--- config.mk ---
export PLATFORM = asap7
export DESIGN_NAME = multicycle_ctrl
export DESIGN_NICKNAME = d
export VERILOG_FILES = /design/src/rtl/multicycle_ctrl.sv
export SDC_FILE = /design/constraint.sdc
export NUM_CORES = 1
export LEC_CHECK = 0
export BUFFER_PORTS_ARGS = -buffer_cell BUFx2_ASAP7_75t_R
export CAP_MARGIN = 20
export CORE_MARGIN = 1.2
export CORE_UTILIZATION = 25
export CORNER = TC
export CTS_CLUSTER_DIAMETER = 5
export DETAILED_ROUTE_END_ITERATION = 16
export PLACE_DENSITY = 0.55
export SYNTH_ARGS = -nofsm -noshare
export SYNTH_HDL_FRONTEND = slang
export SYNTH_SLANG_ARGS = --single-unit
--- constraint.sdc ---
# times in ps, capacitances in fF
create_clock -name clk_i -period 300 [get_ports clk_i]
set_input_delay 15 -clock clk_i [delete_from_list [all_inputs] [get_ports clk_i]]
set_output_delay 15 -clock clk_i [all_outputs]
set_load 10 [all_outputs]
--- src/rtl/multicycle_ctrl.sv ---
`timescale 1ns/1ps
`default_nettype none
// multicycle_ctrl: multicycle CPU control FSM with memory handshake timeout.
// Rev 1.0
module multicycle_ctrl #(
  parameter int MEM_TIMEOUT = 15
) (
  input  logic       clk_i,
  input  logic       rst_i,
  input  logic [5:0] instr_op_i,
  input  logic       mem_ready_i,
  output logic       mem_req_o,
  output logic       mem_we_o,
  output logic       iord_o,
  output logic       ir_write_o,
  output logic       pc_write_o,
  output logic       branch_o,
  output logic       branch_type_o,
  output logic       jal_o,
  output logic       rt_o,
  output logic       reg_write_o,
  output logic       reg_dst_o,
  output logic       mem_to_reg_o,
  output logic       alu_src_a_o,
  output logic [1:0] alu_src_b_o,
  output logic [2:0] alu_op_o,
  output logic [1:0] pc_src_o,
  output logic [3:0] state_o,
  output logic       done_o,
  output logic       illegal_o,
  output logic       bus_err_o
);

  localparam int CW = $clog2(MEM_TIMEOUT + 1);
  localparam logic [CW-1:0] WAIT_LAST = CW'(MEM_TIMEOUT - 1);

  localparam logic [3:0] FETCH  = 4'd0;
  localparam logic [3:0] DECODE = 4'd1;
  localparam logic [3:0] EXEC   = 4'd2;
  localparam logic [3:0] MEM_RD = 4'd3;
  localparam logic [3:0] MEM_WR = 4'd4;
  localparam logic [3:0] WB_ALU = 4'd5;
  localparam logic [3:0] WB_MEM = 4'd6;
  localparam logic [3:0] BRANCH = 4'd7;
  localparam logic [3:0] JUMP   = 4'd8;
  localparam logic [3:0] ERROR  = 4'd9;

  localparam logic [5:0] OP_RTYPE = 6'b000000;
  localparam logic [5:0] OP_ADDI  = 6'b001000;
  localparam logic [5:0] OP_LW    = 6'b101100;
  localparam logic [5:0] OP_SW    = 6'b101101;
  localparam logic [5:0] OP_BEQ   = 6'b001010;
  localparam logic [5:0] OP_BNE   = 6'b001011;
  localparam logic [5:0] OP_BLT   = 6'b001110;
  localparam logic [5:0] OP_BNEZ  = 6'b001100;
  localparam logic [5:0] OP_BGEZ  = 6'b001101;
  localparam logic [5:0] OP_J     = 6'b000010;
  localparam logic [5:0] OP_JAL   = 6'b000011;

  logic [3:0]    state;
  logic [3:0]    state_next;
  logic [CW-1:0] wait_cnt;
  logic [CW-1:0] wait_cnt_next;
  logic          mem_wait;

  always_ff @(posedge clk_i or posedge rst_i) begin
    if (rst_i) begin
      state    <= FETCH;
      wait_cnt <= '0;
    end else begin
      state    <= state_next;
      wait_cnt <= wait_cnt_next;
    end
  end

  always_comb begin
    state_next = state;
    mem_wait   = 1'b0;
    case (state)
      FETCH:  if (mem_ready_i) state_next = DECODE; else mem_wait = 1'b1;
      DECODE: begin
        case (instr_op_i)
          OP_RTYPE, OP_ADDI, OP_LW, OP_SW:             state_next = EXEC;
          OP_BEQ, OP_BNE, OP_BLT, OP_BNEZ, OP_BGEZ:    state_next = BRANCH;
          OP_J, OP_JAL:                                state_next = JUMP;
          default:                                     state_next = FETCH;
        endcase
      end
      EXEC: begin
        case (instr_op_i)
          OP_RTYPE, OP_ADDI: state_next = WB_ALU;
          OP_LW:             state_next = MEM_RD;
          OP_SW:             state_next = MEM_WR;
          default:           state_next = FETCH;
        endcase
      end
      MEM_RD: if (mem_ready_i) state_next = WB_MEM; else mem_wait = 1'b1;
      MEM_WR: if (mem_ready_i) state_next = FETCH;  else mem_wait = 1'b1;
      WB_ALU, WB_MEM, BRANCH, JUMP: state_next = FETCH;
      ERROR:   state_next = ERROR;
      default: state_next = FETCH;
    endcase
    // The last permitted wait cycle without a ready escalates to ERROR.
    if (mem_wait && wait_cnt == WAIT_LAST) state_next = ERROR;

    if (state_next != state) wait_cnt_next = '0;
    else if (mem_wait)       wait_cnt_next = wait_cnt + 1'b1;
    else                     wait_cnt_next = wait_cnt;
  end

  always_comb begin
    mem_req_o     = 1'b0;
    mem_we_o      = 1'b0;
    iord_o        = 1'b0;
    ir_write_o    = 1'b0;
    pc_write_o    = 1'b0;
    branch_o      = 1'b0;
    branch_type_o = 1'b0;
    jal_o         = 1'b0;
    rt_o          = 1'b0;
    reg_write_o   = 1'b0;
    reg_dst_o     = 1'b0;
    mem_to_reg_o  = 1'b0;
    alu_src_a_o   = 1'b0;
    alu_src_b_o   = 2'b00;
    alu_op_o      = 3'b000;
    pc_src_o      = 2'b00;
    done_o        = 1'b0;
    illegal_o     = 1'b0;
    bus_err_o     = 1'b0;
    case (state)
      FETCH: begin
        mem_req_o   = 1'b1;
        alu_src_b_o = 2'b01;
        ir_write_o  = mem_ready_i;
        pc_write_o  = mem_ready_i;
      end
      DECODE: begin
        alu_src_b_o = 2'b11;
        case (instr_op_i)
          OP_RTYPE, OP_ADDI, OP_LW, OP_SW, OP_BEQ, OP_BNE, OP_BLT,
          OP_BNEZ, OP_BGEZ, OP_J, OP_JAL: illegal_o = 1'b0;
          default:                        illegal_o = 1'b1;
        endcase
      end
      EXEC: begin
        alu_src_a_o = 1'b1;
        alu_src_b_o = (instr_op_i == OP_RTYPE) ? 2'b00 : 2'b10;
        if (instr_op_i == OP_RTYPE)     alu_op_o = 3'b010;
        else if (instr_op_i == OP_ADDI) alu_op_o = 3'b011;
      end
      MEM_RD: begin
        mem_req_o = 1'b1;
        iord_o    = 1'b1;
      end
      MEM_WR: begin
        mem_req_o = 1'b1;
        iord_o    = 1'b1;
        mem_we_o  = 1'b1;
        done_o    = mem_ready_i;
      end
      WB_ALU: begin
        reg_write_o = 1'b1;
        reg_dst_o   = (instr_op_i == OP_RTYPE);
        done_o      = 1'b1;
      end
      WB_MEM: begin
        reg_write_o  = 1'b1;
        mem_to_reg_o = 1'b1;
        done_o       = 1'b1;
      end
      BRANCH: begin
        branch_o    = 1'b1;
        alu_src_a_o = 1'b1;
        pc_src_o    = 2'b01;
        done_o      = 1'b1;
        case (instr_op_i)
          OP_BEQ:  alu_op_o = 3'b001;
          OP_BNE:  begin alu_op_o = 3'b110; branch_type_o = 1'b1; end
          OP_BNEZ: begin alu_op_o = 3'b110; branch_type_o = 1'b1; rt_o = 1'b1; end
          OP_BLT:  begin alu_op_o = 3'b100; branch_type_o = 1'b1; end
          OP_BGEZ: begin alu_op_o = 3'b101; rt_o = 1'b1; end
          default: alu_op_o = 3'b000;
        endcase
      end
      JUMP: begin
        pc_write_o  = 1'b1;
        pc_src_o    = 2'b10;
        jal_o       = (instr_op_i == OP_JAL);
        reg_write_o = (instr_op_i == OP_JAL);
        done_o      = 1'b1;
      end
      ERROR:   bus_err_o = 1'b1;
      default: bus_err_o = 1'b0;
    endcase
  end

  assign state_o = state;

endmodule
`default_nettype wire
==> impl_results.md, run 1 <==
- Crit start category: flip-flop
- Avg Cell Area, Syn: 0.110 sq um
- Xor and xnor area share after synthesis: 5.33%
- Failing checks: negative setup slack
- Synth Flop Type: DFFASRHQNx1
- Top cell by count, worst path: AND2x4
- Final Setup Violations: 6
- CTS Buffer Depth: 2
- Post-Route Skew: 2.39 ps
- Core Region: 58.8 sq um
- CP Capture Type: flip-flop
- Slowest cell on crit path: DFFASRHQNx1
- Nets@finish: 231
- Drt pass-1 iters: 3
- Starting Density: 26.1%
- Die height: 10.2 um
- Slew at the pin with the worst max-slew slack: 69.6 ps
- R2r setup slk: -22 ps
- # rows: 28
- WL/cell: 1.56 um
- DRT iter0 DRCs: 25
- Total track usage: 5.17%
- Max Freq: 3110 MHz
- Mapped Area: 15.3 sq um
- Slew margin rel.: 78.2%
- Main combinational cell family by area after synthesis: simple AND/OR/NAND/NOR gates
- Clock latency at the later pin of the worst-skew pair: 38 ps
- Seq cells post-synth: 8
- M2 WL: 181 um
- Ratio of cells with drive above 1 in the final layout: 59.5%
- Kind of critical path: reg2reg
- Yosys cell types: 33
- Ant diodes: 0
- Static leakage: 27.4 nW
- Worst min path class: in2async
- Post-Synthesis Cells: 139
- Worst Path Required: 320 ps
- DRC errors left: 0
- DP HPWL: 348 um
- Cts bufs inserted: 3
- Vias post-DR: 1598
- Compound-Gate Fraction of Synth Area: 18.8%
- CTS Sinks: 8
- RSZ-0062 raised after global routing: true
- GP Congestion: 0.544
- TritonCTS clock tree: built
- Max_cap viols: 0
- Die width: 10.2 um
- CTS clk-pin slew, worst paths: 16 ps
- DRT Wirelength: 430 um
- Final Hold Viols: 0
- Largest net degree at the start of global routing: 10
- Via count of the first global-routing pass: 1509
- Async set-reset flop share out of synthesis: 100%
- Root Driver: BUFx2
- GR Overflow Total: 0
- Adder-cell share of the synthesized area: 0%
- Final min period: 322 ps
- Max VDD drop: 0.00204 V
- Number of buffers added on ports: 35
- Final worst setup slack: -22.0 ps
- Core Util, Final: 41.5%
- Status: finished with violations
- Final Slew Violations: 0
- Pwr Total: 0.000260 W
- Fin crit share: 107%
- Layout area overhead: 59.2%
- # fillers: 338
- PwrDens: 10700 nW/um^2
- Simple-Gate Fraction of Synth Area: 43.0%
- Biggest fanout along the worst timing path: 4
- Htree depth: 1
- Seq/Total Area, Yosys: 19.8%
- CP max stage delay: 77 ps
- DR WL M3: 200 um
- I/O Pins: 36
- CP arrival: 342 ps
- Die ar.: 105 sq um
- Syn. warnings: 1
- Vias per Instance: 5.79
- Crit path cell chain: BUFx6f -> INVx4 -> AND2x4 -> AO32x2 -> AND2x4 -> OR5x1 -> XNOR2x1 -> AND4x2
- Post-route ant nets: 0
- WL M4: 32 um
- First-pass GRT wire length: 692 um
[cell type report]
class,count,area [sq um],share of cell area [%]
Multi-Input combinational cell,99,11.0,45.1
Timing Repair Buffer,83,7.16,29.3
Tie cell,8,0.350,1.43
Sequential cell,8,3.03,12.4
Clock buffer,3,0.219,0.897
Inverter,19,0.991,4.06
Tap cell,56,1.63,6.69
[cells by family after synthesis]
logic type | count (synthesis)
simple gates | 67
buf+inv | 31
compound gates | 27
flops | 8
xor+xnor | 5
other cells | 1
[synthesized netlist by cell type (2+ instances only)]
cell type / count / area share (%)
OR4x1: 3 / 2.0
BUFx6f: 2 / 1.9
BUFx2: 7 / 3.3
AND2x4: 2 / 1.9
AND3x1: 17 / 9.7
XOR2x2: 2 / 2.1
OA211x2: 3 / 2.3
OR2x2: 5 / 2.9
OR3x1: 6 / 3.4
OAI21x1: 3 / 2.3
NAND2x1: 5 / 2.9
AND2x2: 6 / 3.4
AND4x1: 5 / 3.3
AND5x1: 3 / 2.3
OR5x1: 4 / 3.0
AND4x2: 3 / 2.3
NOR2x1: 7 / 4.0
AO21x1: 12 / 6.9
OA21x2: 4 / 2.7
BUFx3: 3 / 1.7
INVx1: 17 / 4.9
DFFASRHQNx1: 8 / 20
XNOR2x2: 2 / 2.1
[per-layer routing]
| metal | share of wire (%) | vias up | GRT usage [%] |
|---|---|---|---|
| M7 | 0 | - | 0 |
| M6 | 0 | 0 | 0 |
| M5 | 3.5 | 0 | 1.32 |
| M4 | 7.4 | 20 | 1.91 |
| M3 | 47 | 66 | 9.68 |
| M2 | 42 | 870 | 12.2 |
| M1 | - | 642 | - |
[power by group]
group          switching, W  total [W]  internal (W)
clock network     0.0000107  0.0000209     0.0000102
registers        0.00000527  0.0000377     0.0000324
logic              0.000113   0.000202     0.0000889
[critical path: cells and delay by family, from the launching register on]
family | cells | cell delay (ps)
and+or+nand+nor | 4 | 127
buffers and inverters | 2 | 35
DFF | 1 | 77
AOI/OAI and AO/OA | 1 | 38
xor gates and xnor gates | 1 | 26
[metrics by stage]
step	area [sq um]	worst slack (ps)	hold slack, ps	std cells	setup TNS (ps)
6_report	24.4	-22.0	5.51	276	-109
5_1_grt	24.4	-30.1	7.93	276	-157
4_1_cts	23.9	-21.6	6.52	273	-115
3_5_place_dp	22.9	-23.5	32.3	264	-90.9
3_3_place_gp	22.9	-20.4	31.8	264	-80.1
2_1_floorplan	16.4	-22.5	10.6	146	-94.7
[registers in the layout (all words and copies together) (netlist names)]
name	cells
wait_cnt	4
state_o	4
[cell usage in the layout (no fill, tap or decap), types with 4 or more instances in the layout]
cell type	count
BUFx3	47
BUFx2	32
INVx1	14
AND3x1	12
AO21x1	9
DFFASRHQNx1	8
TIEHIx1	8
NOR2x1	6
OR3x1	6
AND2x2	5
OR2x2	5
AND4x1	5
NAND2x1	5
OR5x1	4
OA21x2	4
BUFx6f	4
[path summary, 6_finish.rpt]
check | startpoint | end | cells past startpoint
min in group clk_i | instr_op_i[4] | state_o[3]$_DFF_PP0_ | 4
min | rst_i | wait_cnt[2]$_DFFE_PP0P_ | 3
max reg2reg | state_o[1]$_DFF_PP0_ | wait_cnt[3]$_DFFE_PP0P_ | 8
max in group asynchronous | rst_i | state_o[0]$_DFF_PP0_ | 3
max | state_o[1]$_DFF_PP0_ | wait_cnt[3]$_DFFE_PP0P_ | 8
min reg2reg | wait_cnt[0]$_DFFE_PP0P_ | wait_cnt[1]$_DFFE_PP0P_ | 3
[repair_timing]
item / in CTS / in global routing
setup buffers: 5 / 3
hold endpoints to repair: 8 / 0
cloned: 0 / 0
hold buffers: 1 / 0
pin swaps: 3 / 1
endpoints found under the setup margin: 12 / 12
gates resized for setup: 12 / 7
(Power assumes the default switching activity.)
==> run 2: changes to the inputs <==
Settings changed: ABC_AREA set to 1, CELL_PAD_IN_SITES_DETAIL_PLACEMENT set to 1, CELL_PAD_IN_SITES_GLOBAL_PLACEMENT set to 1, PLACE_DENSITY 0.55 to 0.65.
==> impl_results.md, run 2 <==
- Fin crit share: 102% (-5.2 points)
- Crit path cell chain: BUFx3 -> INVx5 -> NAND2x2 -> BUFx3 -> NOR2x2 -> AND3x1 -> AO21x2 -> AO21x2 -> BUFx6f
- Ant diodes: 0 (unchanged)
- Drt pass-1 iters: 2 (-1)
- Worst min path class: in2async
- DRT Wirelength: 457 um (+6.3%)
- Ratio of cells with drive above 1 in the final layout: 48.4% (-11 points)
- Biggest fanout along the worst timing path: 6 (+2)
- First-pass GRT wire length: 774 um (+12%)
- Final Hold Viols: 0 (unchanged)
- Max Freq: 3260 MHz (+5.1%)
- Number of buffers added on ports: 35 (unchanged)
- Die height: 10.9 um (+7.0%)
- Worst Path Required: 285 ps (-35 ps)
- Synth top area share: 16.6% (-3.2 points)
- Syn. warnings: 1 (unchanged)
- Total track usage: 4.91% (-0.25 points)
- CP arrival: 291 ps (-51 ps)
- Max_cap viols: 0 (unchanged)
- Final min period: 306 ps (-15.7 ps)
- Largest net degree at the start of global routing: 9 (-1)
- Starting Density: 25.7% (-0.36 points)
- Slew margin rel.: 78.5% (+0.23 points)
- Final worst setup slack: -6.30 ps (+15.7 ps)
- Reg2reg start: state_o[0]$_DFF_PP0_
- Die ar.: 120 sq um (+14%)
- R2r setup slk: -5 ps (+17 ps)
- WL/cell: 1.43 um (-8.3%)
- Post-Synthesis Cells: 169 (+22%)
- Combinational share of power: 70.2% (-7.3 points)
- Final Setup Violations: 5 (-1)
- Clock power share: 13.4% (+5.4 points)
- DRT iter0 DRCs: 22 (-12%)
- Avg Cell Area, Syn: 0.108 sq um (-2.1%)
- Vias per Instance: 5.01 (-13%)
- Commonest non-fill, non-tap cell in the layout: BUFx3
- # rows: 31 (+11%)
- Mapped Area: 18.2 sq um (+19%)
- DP HPWL: 421 um (+21%)
- Layout area overhead: 52.2%
- Internal: 0.0000744 W (-43%)
- Failing checks: negative setup slack
- PwrDens: 5570 nW/um^2 (-48%)
- Reg2reg end: wait_cnt[1]$_DFFE_PP0P_
- Max VDD drop: 0.00128 V (-37%)
- TritonCTS clock tree: built
- Root Driver: BUFx2
- Kind of critical path: reg2out
- Most frequent cell after synthesis: NOR2x1
- List of most frequent post-synthesis cells: NOR2x1, INVx1, NAND2x1
- Hold WS: 6.20 ps (+0.696 ps)
- Final Slew Violations: 0 (unchanged)
- Cts bufs inserted: 3 (unchanged)
- Via count of the first global-routing pass: 1714 (+14%)
- Slew at the pin with the worst max-slew slack: 68.9 ps (-0.741 ps)
- GR Overflow Total: 0 (unchanged)
- Die width: 10.9 um (+7.0%)
- I/O Pins: 36 (unchanged)
- Buffers and inverters on the worst path: 4 (+2)
- CTS Buffer Depth: 2 (unchanged)
- Core Util, Final: 39.1% (-2.4 points)
- Seq/Total Area, Yosys: 16.6% (-3.2 points)
- DRC errors left: 0 (unchanged)
- Synth Flop Type: DFFASRHQNx1
- Seq cells post-synth: 8 (unchanged)
- Design area: 27.8 sq um (+14%)
- Setup TNS: -21.9 ps (+87.3 ps)
- Area post-placement: 26.4 sq um (+15%)
- Async set-reset flop share out of synthesis: 100% (unchanged)
- RSZ-0062 raised after global routing: true
- Post-Route Skew: 2.38 ps (-0.00833 ps)
- Delay-heaviest family, CP: buffers and inverters
- CP Capture Type: primary output
- Net switching power: 0.0000803 W (-38%)
- Nets@finish: 269 (+16%)
- Slowest cell on crit path: DFFASRHQNx1
- Static leakage: 27.1 nW (-1.2%)
- Switch share: 51.9% (+2.4 points)
- Crit start category: flip-flop
- CTS Sinks: 8 (unchanged)
- GP Congestion: 0.553 (+1.6%)
- Vias post-DR: 1604 (+0.38%)
- Worst Reg-to-Reg Cells: 13 (+5)
- CTS clk-pin slew, worst paths: 16 ps (about the same)
- Reg power frac: 16.5% (+2.0 points)
- Synth area leaders: DFFASRHQNx1, NOR2x1, NAND2x1
- Clock latency at the later pin of the worst-skew pair: 37 ps (about the same)
- CP max stage delay: 63 ps (-15 ps)
- Htree depth: 1 (unchanged)
- Post-route ant nets: 0 (unchanged)
- Status: finished with violations
- Critical Path Stages: 9 (+1)
- Most frequent cells in the layout: BUFx3, BUFx2, NOR2x1, INVx1, NAND2x1
- Dominant cell type by area after synthesis: DFFASRHQNx1
- Yosys cell types: 31 (-6.1%)
- Core Region: 71.0 sq um (+21%)
-- run 2: cell count changes in the layout (fill, tap and decap cells not counted), sizes merged, moves of 5 or more --
cell   delta
NOR2     +30
NAND2    +21
INV      +17
AND3     -11
AOI21    +10
OAI21     +9
AND4      -7
AO21      -7
AND2      -5
OR2       -5
-- run 2: worst max path at each step --
stage,from,end
floorplan,state_o[2]$_DFF_PP0_,wait_cnt[0]$_DFFE_PP0P_
global placement,state_o[1]$_DFF_PP0_,wait_cnt[3]$_DFFE_PP0P_
detailed placement,state_o[0]$_DFF_PP0_,wait_cnt[1]$_DFFE_PP0P_
CTS,state_o[0]$_DFF_PP0_,wait_cnt[1]$_DFFE_PP0P_
global route,state_o[1]$_DFF_PP0_,wait_cnt[1]$_DFFE_PP0P_
finish,state_o[2]$_DFF_PP0_,alu_op_o[2]
-- run 2: cell families (layout without fill, tap and decap cells) --
| kind of cell | Yosys count | after routing | share of synthesized area, % |
|---|---|---|---|
| AO/OA/AOI/OAI | 33 | 33 | 20.7 |
| other | 1 | 8 | 0.240 |
| buffers and inverters | 40 | 122 | 12.2 |
| XOR/XNOR | 4 | 4 | 3.60 |
| AND/OR/NAND/NOR | 83 | 83 | 46.7 |
| flip-flops | 8 | 8 | 16.6 |
-- run 2: what timing repair did --
action	in CTS	in global routing
gates resized for setup	10	5
setup endpoints to repair	9	12
hold buffers	1	0
pin swaps	3	7
hold endpoints to repair	8	0
setup buffers	4	4
-- run 2: power groups by stage --
| stage | Combinational, W | Clock (W) | Sequential [W] |
|---|---|---|---|
| after global routing | 0.000113 | 0.0000229 | 0.0000256 |
| final | 0.000109 | 0.0000207 | 0.0000255 |
| after global placement | 0.000104 | 0 | 0.0000261 |
| after floorplan | 0.0000726 | 0 | 0.0000268 |
| after detailed placement | 0.000105 | 0 | 0.0000262 |
| after CTS | 0.000106 | 0.0000212 | 0.0000259 |
-- run 2: final cells by class --
type                            instances  area (sq um)
Sequential cell                         8          3.03
Inverter                               36          1.84
Tap cell                               62          1.81
Fill cell                             507          43.2
Clock buffer                            3         0.219
Tie cell                                8         0.350
Timing Repair Buffer                   83          7.16
Multi-Input combinational cell        120          13.4
-- run 2: per-layer routing --
layer  GRT usage (%)  vias to the layer above  routed length, um
M1                 -                      690                  -
M2              10.3                      836                181
M3              10.7                       49                242
M4             0.959                       29                 15
M5              1.54                        0                 17
M6                 0                        0                  0
M7                 0                        -                  0
-- run 2: per-stage QoR --
stage	total power, W	setup WS [ps]	std cells
after CTS	0.000153	-12.3	316
after global routing	0.000162	-19.4	320
after global placement	0.000130	-12.6	308
after detailed placement	0.000131	-17.9	308
after floorplan	0.0000994	-64.6	176
final	0.000155	-6.30	320
-- run 2: worst reg2reg max path: stages, from the launching register on --
cell and delay [ps]:
DFFASRHQNx1 65, BUFx3 28, NAND2x2 15, BUFx3 21, NOR2x2 13, BUFx6f 21
INVx2 7, AOI21x1 12, BUFx3 24, NOR2x1 12, NAND2x1 11, AOI21x1 14
OAI21x1 25, NOR3x1 20
